**src/rtl/mux_scan_pkg.sv**
```systemverilog
// +------------------------------------------------------------------+
// | mux_scan_pkg : shared constants and helpers for mux_scan_sel      |
// | Rev 1.0                                                           |
// +------------------------------------------------------------------+
`default_nettype none

package mux_scan_pkg;

  localparam logic MODE_MANUAL = 1'b0;
  localparam logic MODE_SCAN   = 1'b1;

  // Next channel index in scan order, wrapping the last channel back to 0.
  function automatic int wrap_inc(input int cur, input int channels);
    return (cur >= channels - 1) ? 0 : cur + 1;
  endfunction

endpackage

`default_nettype wire

```
**src/rtl/mux_scan_sel_scan_timer.sv**
```systemverilog
// +------------------------------------------------------------------+
// | scan_timer : dwell counter producing a terminal-count tick        |
// | Rev 1.0                                                           |
// +------------------------------------------------------------------+
`default_nettype none

module scan_timer #(
  parameter int DWELL = 25000000
) (
  input  logic Clock,
  input  logic Resetn,
  input  logic enable,
  input  logic clear,
  output logic tick
);

  localparam int                CNT_W = $clog2(DWELL + 1);
  localparam logic [CNT_W-1:0] C_LAST = CNT_W'(DWELL - 1);

  logic [CNT_W-1:0] count_q;
  logic [CNT_W-1:0] count_d;

  assign tick = enable && (count_q == C_LAST);

  // clear wins over enable; with neither asserted the count is frozen.
  always_comb begin
    count_d = count_q;
    if (clear) begin
      count_d = '0;
    end else if (enable) begin
      count_d = tick ? '0 : count_q + CNT_W'(1);
    end
  end

  always_ff @(posedge Clock or negedge Resetn) begin
    if (!Resetn) begin
      count_q <= '0;
    end else begin
      count_q <= count_d;
    end
  end

endmodule

`default_nettype wire

```
**src/rtl/mux_scan_sel.sv**
```systemverilog
// +------------------------------------------------------------------+
// | mux_scan_sel : N-channel selector, manual or timed auto-scan      |
// | Rev 1.0                                                           |
// +------------------------------------------------------------------+
`default_nettype none

module mux_scan_sel
  import mux_scan_pkg::*;
#(
  parameter int WIDTH    = 2,
  parameter int CHANNELS = 4,
  parameter int DWELL    = 25000000
) (
  input  logic                              Clock,
  input  logic                              Resetn,
  input  logic                              mode,
  input  logic                              hold,
  input  logic [$clog2(CHANNELS)-1:0]       sel_in,
  input  logic [CHANNELS*WIDTH-1:0]         data_in,
  output logic [WIDTH-1:0]                  data_out,
  output logic [$clog2(CHANNELS)-1:0]       sel_out,
  output logic                              changed
);

  localparam int SEL_W = $clog2(CHANNELS);

  logic [SEL_W-1:0] sel_q;
  logic [SEL_W-1:0] sel_d;
  logic [WIDTH-1:0] data_q;
  logic [WIDTH-1:0] data_d;
  logic             changed_q;
  logic             changed_d;

  logic             timer_en;
  logic             timer_clr;
  logic             tick;
  logic             req_in_range;
  logic [WIDTH-1:0] chan [CHANNELS];

  genvar k;
  generate
    for (k = 0; k < CHANNELS; k++) begin : g_chan
      assign chan[k] = data_in[k*WIDTH +: WIDTH];
    end
  endgenerate

  // Manual mode parks the counter at 0 so a later switch to scan starts fresh.
  assign timer_en  = (mode == MODE_SCAN)   && !hold;
  assign timer_clr = (mode == MODE_MANUAL) && !hold;

  scan_timer #(
    .DWELL (DWELL)
  ) u_timer (
    .Clock  (Clock),
    .Resetn (Resetn),
    .enable (timer_en),
    .clear  (timer_clr),
    .tick   (tick)
  );

  assign req_in_range = ({1'b0, sel_in} < (SEL_W + 1)'(CHANNELS));

  always_comb begin
    sel_d = sel_q;
    if (!hold) begin
      if (mode == MODE_SCAN) begin
        if (tick) begin
          sel_d = SEL_W'(wrap_inc(int'(sel_q), CHANNELS));
        end
      end else if (req_in_range) begin
        sel_d = sel_in;
      end
    end
  end

  // Data follows the selection being registered, so both move on one edge.
  always_comb begin
    data_d = '0;
    for (int i = 0; i < CHANNELS; i++) begin
      if (sel_d == SEL_W'(i)) begin
        data_d = chan[i];
      end
    end
  end

  assign changed_d = (sel_d != sel_q);

  always_ff @(posedge Clock or negedge Resetn) begin
    if (!Resetn) begin
      sel_q     <= '0;
      data_q    <= '0;
      changed_q <= 1'b0;
    end else begin
      sel_q     <= sel_d;
      data_q    <= data_d;
      changed_q <= changed_d;
    end
  end

  assign sel_out  = sel_q;
  assign data_out = data_q;
  assign changed  = changed_q;

endmodule

`default_nettype wire

```
**config.mk**
```make
export PLATFORM = ihp-sg13g2
export DESIGN_NAME = mux_scan_sel
export DESIGN_NICKNAME = d
export VERILOG_FILES = /design/src/rtl/mux_scan_pkg.sv /design/src/rtl/mux_scan_sel_scan_timer.sv /design/src/rtl/mux_scan_sel.sv
export SDC_FILE = /design/constraint.sdc
export NUM_CORES = 1
export LEC_CHECK = 0
export BUFFER_PORTS_ARGS = -buffer_cell sg13g2_buf_2
export CAP_MARGIN = 10
export CORE_MARGIN = 35
export CORE_UTILIZATION = 50
export DETAILED_ROUTE_END_ITERATION = 8
export GPL_TIMING_DRIVEN = 0
export PLACE_DENSITY = 0.81
export REMOVE_ABC_BUFFERS = 1
export SYNTH_ARGS = -nofsm -noshare
export SYNTH_HDL_FRONTEND = slang
export SYNTH_HIERARCHICAL = 1
export SYNTH_SLANG_ARGS = --single-unit
```
**constraint.sdc**
```tcl
create_clock -name Clock -period 1.8 [get_ports Clock]
set_input_delay 0.36 -clock Clock [delete_from_list [all_inputs] [get_ports Clock]]
set_output_delay 0.36 -clock Clock [all_outputs]
set_load 0.1 [all_outputs]
```
==> results of run 1 <==
## sequential cells by signal, summed over array words and instances, names as in the netlist
name / cells
u_timer/count_q: 25
data_out: 2
sel_out: 2
changed: 1
## routing by layer
| layer | vias up | global-route usage, % | part of all wire (%) | routed length, µm |
|---|---|---|---|---|
| Metal1 | 722 | - | - | - |
| Metal3 | 63 | 5.02 | 36 | 2130 |
| Metal5 | - | 0 | 0 | 0 |
| Metal4 | 0 | 0.0817 | 5.8 | 340 |
| Metal2 | 656 | 9.91 | 58 | 3430 |
## critical path, cell delays in order
cell	delay [ns]
buf_16	0.05
nor2b_2	0.13
buf_8	0.10
and3_1	0.14
nand4_1	0.11
or4_1	0.26
inv_2	0.06
nand4_1	0.10
a21o_1	0.14
o21ai_1	0.12
mux4_1	0.29
## stage by stage
stage	total power [mW]	setup slack (ns)	hold WS [ns]	cells	setup TNS, ns
after global placement	1.09	-0.701	0.323	187	-5.75
after floorplan	1.05	-0.296	0.300	169	-0.719
final	1.44	0.0524	0.334	221	0
after global routing	1.48	-0.0467	0.333	221	-0.0934
after detailed placement	1.10	-0.679	0.325	198	-4.47
after CTS	1.44	0.0194	0.336	214	0
## area by class of cell
cell class / count / share of cell area, %
Multi-Input combinational cell: 131 / 40.8
Inverter: 8 / 1.32
Sequential cell: 30 / 42.7
Timing Repair Buffer: 41 / 11.2
Clock buffer: 9 / 3.79
Clock inverter: 2 / 0.316
## how the worst max path moves through the flow
stage               start     endpoint  slack [ns]  cells past startpoint
floorplan            mode  data_out[0]       -0.30                      9
global placement     mode  data_out[0]       -0.70                     10
detailed placement   mode  data_out[0]       -0.68                     12
CTS                  mode  data_out[0]        0.02                     12
global route         mode  data_out[0]       -0.05                     11
finish               mode  data_out[0]        0.05                     11
## power breakdown
part	switching, mW	internal (mW)
combinational	0.0957	0.0505
sequential	0.0158	0.932
clock	0.156	0.186
## synthesized netlist by cell type, drive strengths merged
cell    instances
nand4          12
a221oi          2
or3             1
a21o            1
nand3b          2
nand3          11
or2             3
or4             1
xnor2           4
nor3            2
o21ai           3
and3            3
nand2          12
a21oi           9
nor4            3
nand2b          2
and2            1
mux4            2
nor2b           4
dfrbpq         30
inv             8
buf             4
and4            3
xor2           18
nor2           32
## cell families (layout without fill, tap and decap cells)
| family | Yosys count | count (layout) | synth area share (%) |
|---|---|---|---|
| compound gates | 15 | 15 | 5.12 |
| flops | 30 | 30 | 49.9 |
| xor+xnor | 22 | 22 | 10.9 |
| simple gates | 92 | 92 | 29.0 |
| buf+inv | 12 | 60 | 2.47 |
| mux | 2 | 2 | 2.59 |
## what timing repair did
item,CTS,global route
pin swaps,3,3
setup buffers,5,8
gates resized for setup,6,4
endpoints found under the setup margin,5,2
==> results.md, run 1 <==
* Placer Congestion at 0.469
* Clock buffer depth at 2
* Most frequent cells in the layout: nor2_1 (31), dfrbpq_1 (30), buf_1 (21), xor2_1 (18), buf_2 (18)
* Status: finished clean
* Die width at 147 µm
* PortBufs at 18
* Worst-skew pair later-pin latency at 0.22 ns
* CP endpoint kind: flip-flop
* Static leakage at 142 nW
* Synth area leader: dfrbpq_1
* # H-tree levels at 3
* Cell Area, Synth at 2940 µm²
* Area of the core at 5480 µm²
* Slew Limit Fails at 0
* Antenna Cells at 0
* Worst reg2reg endpoint: data_out[0]
* Final core occ at 62.9%
* Total CTS buffers at 9
* Power density over the cells at 417 nW/µm²
* CTS Hold Bufs at 0
* Total GRT Usage at 3.62%
* Clk slew on worst S/H paths at 0.04 ns
* Synth area leaders: dfrbpq_1 (50%), xor2_1 (8.9%), nor2_1 (7.6%)
* DP HPWL at 4290 µm
* Max-cap violations at 0
* Worst slew pin tran at 0.290 ns
* Area Overhead vs Synth at 17.1%
* DR WL/cell at 26.7 µm
* Final Hold Viols at 0
* Slew headroom at 88.4%
* Min-Delay Path Depth at 2
* Cells after synthesis at 173
* Hold EP: u_timer/count_q[23]
* Tmin final at 1.75 ns
* Most common cell after layout, fill and taps aside: nor2_1
* Reg2Reg Depth at 8
* Peak supply drop at 3300 µV
* Mapped Avg Cell Area at 17.0 µm²
* Final nets at 235
* #FFs+latches synth at 30
* Hold crit path type: reg2reg
* Multi-input gate area at 1400 µm²
* Die Y at 147 µm
* Max-fanout violation count at 0
* Antenna violations before repair at 0
* # IOs at 19
* Sink Count at 30
* Crit share post-route at 97.1%
* Row cnt at 19
* Vias post-DR at 1441
* FMAX at 0.572 GHz
* Hold wc startpoint: u_timer/count_q[23]
* Fillers at 284
* Die area at 21500 µm²
* First drt pass iteration count at 4
* CTS root buffer: buf_4
* Unique masters post-synth at 28
* CTS tree: done
* DRC viols at 0
* Largest net degree at the start of global routing at 9
* First-pass GRT wire length at 8660 µm
* Routed wire length at 5900 µm
* Initial drt markers at 164
* FF+latch area at 1470 µm²
* Remaining global-route overflow at 0
* Synth Warn # at 4
* RSZ-0062 raised after global routing: yes
* Final setup viols at 0
* # Taps at 0
* Fin area at 3450 µm²
* Placed inst area at 3160 µm²
* Layout cell share with drive strength beyond 1 at 15.8%
* Vias per inst at 6.52
* Vias in the first global route at 1283
* Crit start category: primary input
* Initial Util at 53.7%
* Worst r2r src: u_timer/count_q[20]
* Post-synth top area share at 49.9%
* CP Max Fanout at 5
* Required time worst endpoint at 1.90 ns
* Critical path class: in2reg
* Post-synthesis sequential area ratio at 49.9%
* Post-DRT Antenna Nets at 0
* Reg2reg setup slack at 0.20 ns
* Clk_skew at 0.00508 ns
* Arrival time at the worst endpoint at 1.85 ns
(Power assumes the default switching activity.)
==> run 2: changes to the inputs <==
Settings changed: CELL_PAD_IN_SITES_DETAIL_PLACEMENT from default to 1, CELL_PAD_IN_SITES_GLOBAL_PLACEMENT from default to 2, CORE_UTILIZATION 50 to 35, PLACE_DENSITY 0.81 to 0.83.
==> run 2 against run 1 <==
Compared with the run above: clock power rose by 2%; first-iteration DRC count is 41% lower; sequential share of layout area increased by 1.1 points; clock-buffer cell count stayed put; die area increased by 21%; critical path type unchanged; largest power group unchanged.
==> results.md, run 2 (same netlist as run 1, synthesis figures left out) <==
* Status: finished clean
* PortBufs at 18
* Crit path top cell by count: nand4_1
* Required time worst endpoint at 1.90 ns
* Most flop-heavy register: u_timer/count_q
* Slew Limit Fails at 0
* Worst-skew pair later-pin latency at 0.22 ns
* Largest net degree at the start of global routing at 9
* DRC viols at 0
* Wire length on Metal2 at 3340 µm
* Crit-path max cell delay at 0.29 ns
* Metal3 WL post-DR at 2690 µm
* Peak supply drop at 2550 µV
* # H-tree levels at 3
* Area Overhead vs Synth at 14.2%
* Crit path max-delay family: simple AND/OR/NAND/NOR gates
* # IOs at 19
* Crit start category: primary input
* RSZ-0062 raised after global routing: no
* Final core occ at 42.4%
* CTS Hold Bufs at 0
* CP Max Fanout at 7
* Clk slew on worst S/H paths at 0.04 ns
* Vias in the first global route at 1458
* Placed inst area at 3160 µm²
* Total GRT Usage at 3.32%
* Place WS at -0.601 ns
* Clock buffer depth at 2
* Crit share post-route at 95.2%
* Final Hold Viols at 0
* # Taps at 0
* DP HPWL at 4550 µm
* CP max-delay cell: mux4_1
* Area of the core at 7930 µm²
* Final nets at 230
* Row cnt at 23
* Die Y at 162 µm
* DR WL/cell at 28.3 µm
* Initial drt markers at 96
* Most common cell after layout, fill and taps aside: nor2_1
* CP endpoint kind: flip-flop
* Layout cell share with drive strength beyond 1 at 15.3%
* Initial Util at 37.1%
* Slew headroom at 87.2%
* CP bufs+invs at 2
* Placer Congestion at 0.516
* Vias per inst at 6.38
* Sink Count at 30
* Vias post-DR at 1379
* Total CTS buffers at 9
* First-pass GRT wire length at 9640 µm
* Post-DRT Antenna Nets at 0
* Antenna violations before repair at 0
* Setup ws final at 0.0860 ns
* First drt pass iteration count at 4
* Max-fanout violation count at 0
* Total power at 1.44 mW
* Static leakage at 278 nW
* Tmin final at 1.71 ns
* Die area at 26100 µm²
* CP cell instances: buf_4 -> nor2b_2 -> and3_1 -> nand4_1 -> or4_1 -> inv_2 -> nand4_1 -> a21o_1 -> o21ai_1 -> mux4_1
* Most frequent cells in the layout: nor2_1 (31), dfrbpq_1 (30), xor2_1 (18), buf_1 (18), buf_2 (17)
* Power density over the cells at 428 nW/µm²
* Worst slew pin tran at 0.321 ns
* CTS root buffer: buf_4
* FMAX at 0.583 GHz
* Max reg flops at 25
* Hold crit path type: reg2reg
* Remaining global-route overflow at 0
* Routed wire length at 6110 µm
* Clk_skew at 0.00531 ns
* Die width at 162 µm
* Metal4 Wirelength at 71 µm
* Max-cap violations at 0
* Worst hold margin at 0.340 ns
* Final setup viols at 0
* CTS tree: done
* Critical path class: in2reg
* Top Layer Used: Metal4
* Fin area at 3360 µm²
* Antenna Cells at 0
* Arrival time at the worst endpoint at 1.81 ns
==> run 2: cell types whose count changed in the layout (fill, tap and decap cells not counted), sizes merged <==
cell  change
buf       -5
==> run 2: tightest hold or removal path, stage by stage, from the launching register on <==
cell	delay, ns
dfrbpq_1	0.19
xor2_1	0.09
nor2_1	0.03
==> run 2: routing by layer <==
| metal | up-vias | global-route usage, % |
|---|---|---|
| Metal1 | 709 | - |
| Metal2 | 652 | 8.29 |
| Metal3 | 18 | 5.28 |
| Metal4 | 0 | 0 |
| Metal5 | - | 0 |
==> run 2: where the power goes <==
| part | switching [mW] | internal, mW |
|---|---|---|
| Combinational | 0.0962 | 0.0454 |
| Clock | 0.163 | 0.186 |
| Sequential | 0.0162 | 0.932 |
==> run 2: cell type report <==
class | instances | area [µm²]
repair buffers | 36 | 299
fillers | 566 | 4570
clock inverters | 2 | 10.9
multi-input cells | 131 | 1400
inverters | 8 | 45.4
flip-flops and latches | 30 | 1470
clock buffers | 9 | 131
==> run 2: repair_timing <==
item | CTS | global route
pin swaps | 3 | 3
endpoints found under the setup margin | 4 | 2
setup buffers | 3 | 5
gates resized for setup | 4 | 1
==> run 2: path summary, 6_finish.rpt <==
check / cells past startpoint / start / slack [ns] / end
worst max register to register: 8 / u_timer/count_q[20] / 0.14 / data_out[0]
worst max-delay path: 10 / mode / 0.09 / data_out[0]
max in group asynchronous: 4 / Resetn / 0.76 / u_timer/count_q[2]
worst min register to register: 2 / u_timer/count_q[5] / 0.34 / u_timer/count_q[5]
worst min-delay path: 2 / u_timer/count_q[5] / 0.34 / u_timer/count_q[5]
min in group asynchronous: 2 / Resetn / 0.47 / u_timer/count_q[19]
==> run 2: per-stage QoR <==
step	setup TNS (ns)	instances
after floorplan	-0.719	169
after global placement	-7.26	187
final	0	216
after detailed placement	-2.91	198
after global routing	0	216
after CTS	0	212
==> run 3: changes to the inputs <==
Settings changed: CELL_PAD_IN_SITES_GLOBAL_PLACEMENT 2 to 1, CORE_UTILIZATION 35 to 42, PLACE_DENSITY 0.83 to 0.84.
==> run 3 against run 2 <==
Compared with the run above: the run now ends with negative setup slack unresolved; critical endpoint is now data_out[1]; clock power hardly changed; largest cell class unchanged; sequential share of layout area is 2.0 points lower; worst setup slack worse by 0.097 ns; maximum frequency is 5.4% lower; via count is 7.8% higher; clock skew is 0.00091 ns higher.
==> results.md, run 3 (same netlist as run 1, synthesis figures left out) <==
* Fin area at 3530 µm²
* Min-Delay Path Depth at 2
* Most common cell after layout, fill and taps aside: nor2_1
* DP HPWL at 4750 µm
* Failing checks: negative setup slack
* Final setup viols at 1
* Status: finished with violations
* Layout cell share with drive strength beyond 1 at 16.9%
* Required time worst endpoint at 1.90 ns
* Power share of the clock group at 24.1%
* CP endpoint kind: flip-flop
* Placed inst area at 3160 µm²
* Worst-skew pair later-pin latency at 0.22 ns
* Clk slew on worst S/H paths at 0.04 ns
* PortBufs at 18
* Die width at 154 µm
* Crit path max-delay family: simple AND/OR/NAND/NOR gates
* Antenna Cells at 0
* Crit-path max cell delay at 0.31 ns
* Total GRT Usage at 3.91%
* Remaining global-route overflow at 0
* Slew Limit Fails at 0
* Most flop-heavy register: u_timer/count_q
* Reg2reg setup slack at 0.09 ns
* CTS tree: done
* Reg2Reg Depth at 8
* First drt pass iteration count at 4
* Tmin final at 1.81 ns
* Final Hold Viols at 0
* CP max-delay cell: mux4_1
* Vias per inst at 6.44
* # H-tree levels at 3
* Switching power total at 281 µW
* Power density over the cells at 412 nW/µm²
* Largest net degree at the start of global routing at 9
* Sink Count at 30
* Max-fanout violation count at 0
* Sum Neg Setup Slack at -0.0112 ns
* Worst r2r src: u_timer/count_q[20]
* Initial Util at 44.4%
* Crit path top cell by count: nand4_1
* CP Max Fanout at 3
* Row cnt at 21
* Critical path class: in2reg
* CP cell instances: buf_16 -> nor2b_2 -> buf_8 -> and3_1 -> nand4_1 -> or4_1 -> inv_2 -> nand4_1 -> a21o_1 -> o21ai_1 -> mux4_1
* Crit start category: primary input
* First-pass GRT wire length at 10300 µm
* Crit share post-route at 101%
* CP bufs+invs at 3
* Seq pwr share at 65.4%
* Final nets at 245
* Sw Share at 19.3%
* Hold wc startpoint: u_timer/count_q[4]
* Clock buffer depth at 2
* Antenna violations before repair at 0
* DR WL/cell at 29.3 µm
* Initial drt markers at 105
* Slew headroom at 86.3%
* Hold crit path type: reg2reg
* Die Y at 154 µm
* Die area at 23600 µm²
* Worst reg2reg endpoint: data_out[1]
* RSZ-0062 raised after global routing: yes
* Most frequent cells in the layout: nor2_1 (31), dfrbpq_1 (30), buf_1 (27), buf_2 (22), xor2_1 (18)
* Placer Congestion at 0.526
* Total power at 1.45 mW
* Comb pwr share at 10.5%
* Arrival time at the worst endpoint at 1.91 ns
* Area Overhead vs Synth at 19.8%
* Routed wire length at 6780 µm
* # IOs at 19
* Area of the core at 6630 µm²
* Max-cap violations at 0
* Max reg flops at 25
* Dpl cells at 198
* DRC viols at 0
* Peak supply drop at 1880 µV
* Post-DRT Antenna Nets at 0
* Setup ws final at -0.0112 ns
* CTS root buffer: buf_4
* Non-filler instance count after layout at 231
* Vias post-DR at 1487
* Worst slew pin tran at 0.344 ns
* Hold EP: u_timer/count_q[4]
* Fillers at 461
* FMAX at 0.552 GHz
* # Taps at 0
* Place WS at -0.763 ns
* Worst hold margin at 0.336 ns
* Int Power at 1.17 mW
* Total CTS buffers at 9
* Vias in the first global route at 1542
* Static leakage at 185 nW
* Final core occ at 53.2%
* Clk_skew at 0.00621 ns
[run 3: changes by cell type in the layout (fill, tap and decap cells not counted)]
| cell | before | now |
|---|---|---|
| buf_16 | 0 | 1 |
| buf_4 | 10 | 9 |
| buf_8 | 0 | 1 |
| buf_2 | 17 | 22 |
| buf_1 | 18 | 27 |
[run 3: how the worst max path moves through the flow]
| stage | start | end | slack (ns) | cells after the start |
|---|---|---|---|---|
| floorplan | mode | data_out[0] | -0.30 | 9 |
| global placement | mode | data_out[1] | -0.75 | 10 |
| detailed placement | mode | data_out[1] | -0.76 | 12 |
| CTS | mode | data_out[1] | 0.002 | 12 |
| global route | mode | data_out[1] | -0.07 | 11 |
| finish | mode | data_out[1] | -0.01 | 11 |
[run 3: tightest hold or removal path, delay by kind of cell (launching register included)]
kind | cells | cell delay, ns
xor+xnor | 1 | 0.08
flops | 1 | 0.19
simple gates | 1 | 0.03
[run 3: layout make-up]
type	count	area, µm²	area share (%)
Multi-Input combinational cell	131	1400	39.8
Inverter	8	45.4	1.29
Sequential cell	30	1470	41.7
Clock inverter	2	10.9	0.309
Clock buffer	9	131	3.71
Timing Repair Buffer	51	464	13.2
[run 3: power groups by stage]
stage,Sequential (mW),Combinational [mW],Clock (mW)
6_report,0.950,0.153,0.350
5_1_grt,0.950,0.162,0.388
4_1_cts,0.949,0.156,0.356
3_5_place_dp,0.959,0.140,0
3_3_place_gp,0.956,0.129,0
2_1_floorplan,1.01,0.0410,0
[run 3: layer usage]
layer / global-route usage [%] / routed length, µm / vias to the layer above
Metal5: 0 / 0 / -
Metal4: 0.0739 / 206 / 0
Metal3: 5.95 / 2710 / 35
Metal1: - / - / 745
Metal2: 10.0 / 3860 / 707
[run 3: repair_timing]
| item | in CTS | in global routing |
|---|---|---|
| setup endpoints to repair | 5 | 6 |
| hold buffers | 0 | 0 |
| pin swaps | 5 | 3 |
| endpoints found under the hold margin | 0 | 0 |
| setup buffers | 18 | 7 |
| resized for setup | 12 | 3 |
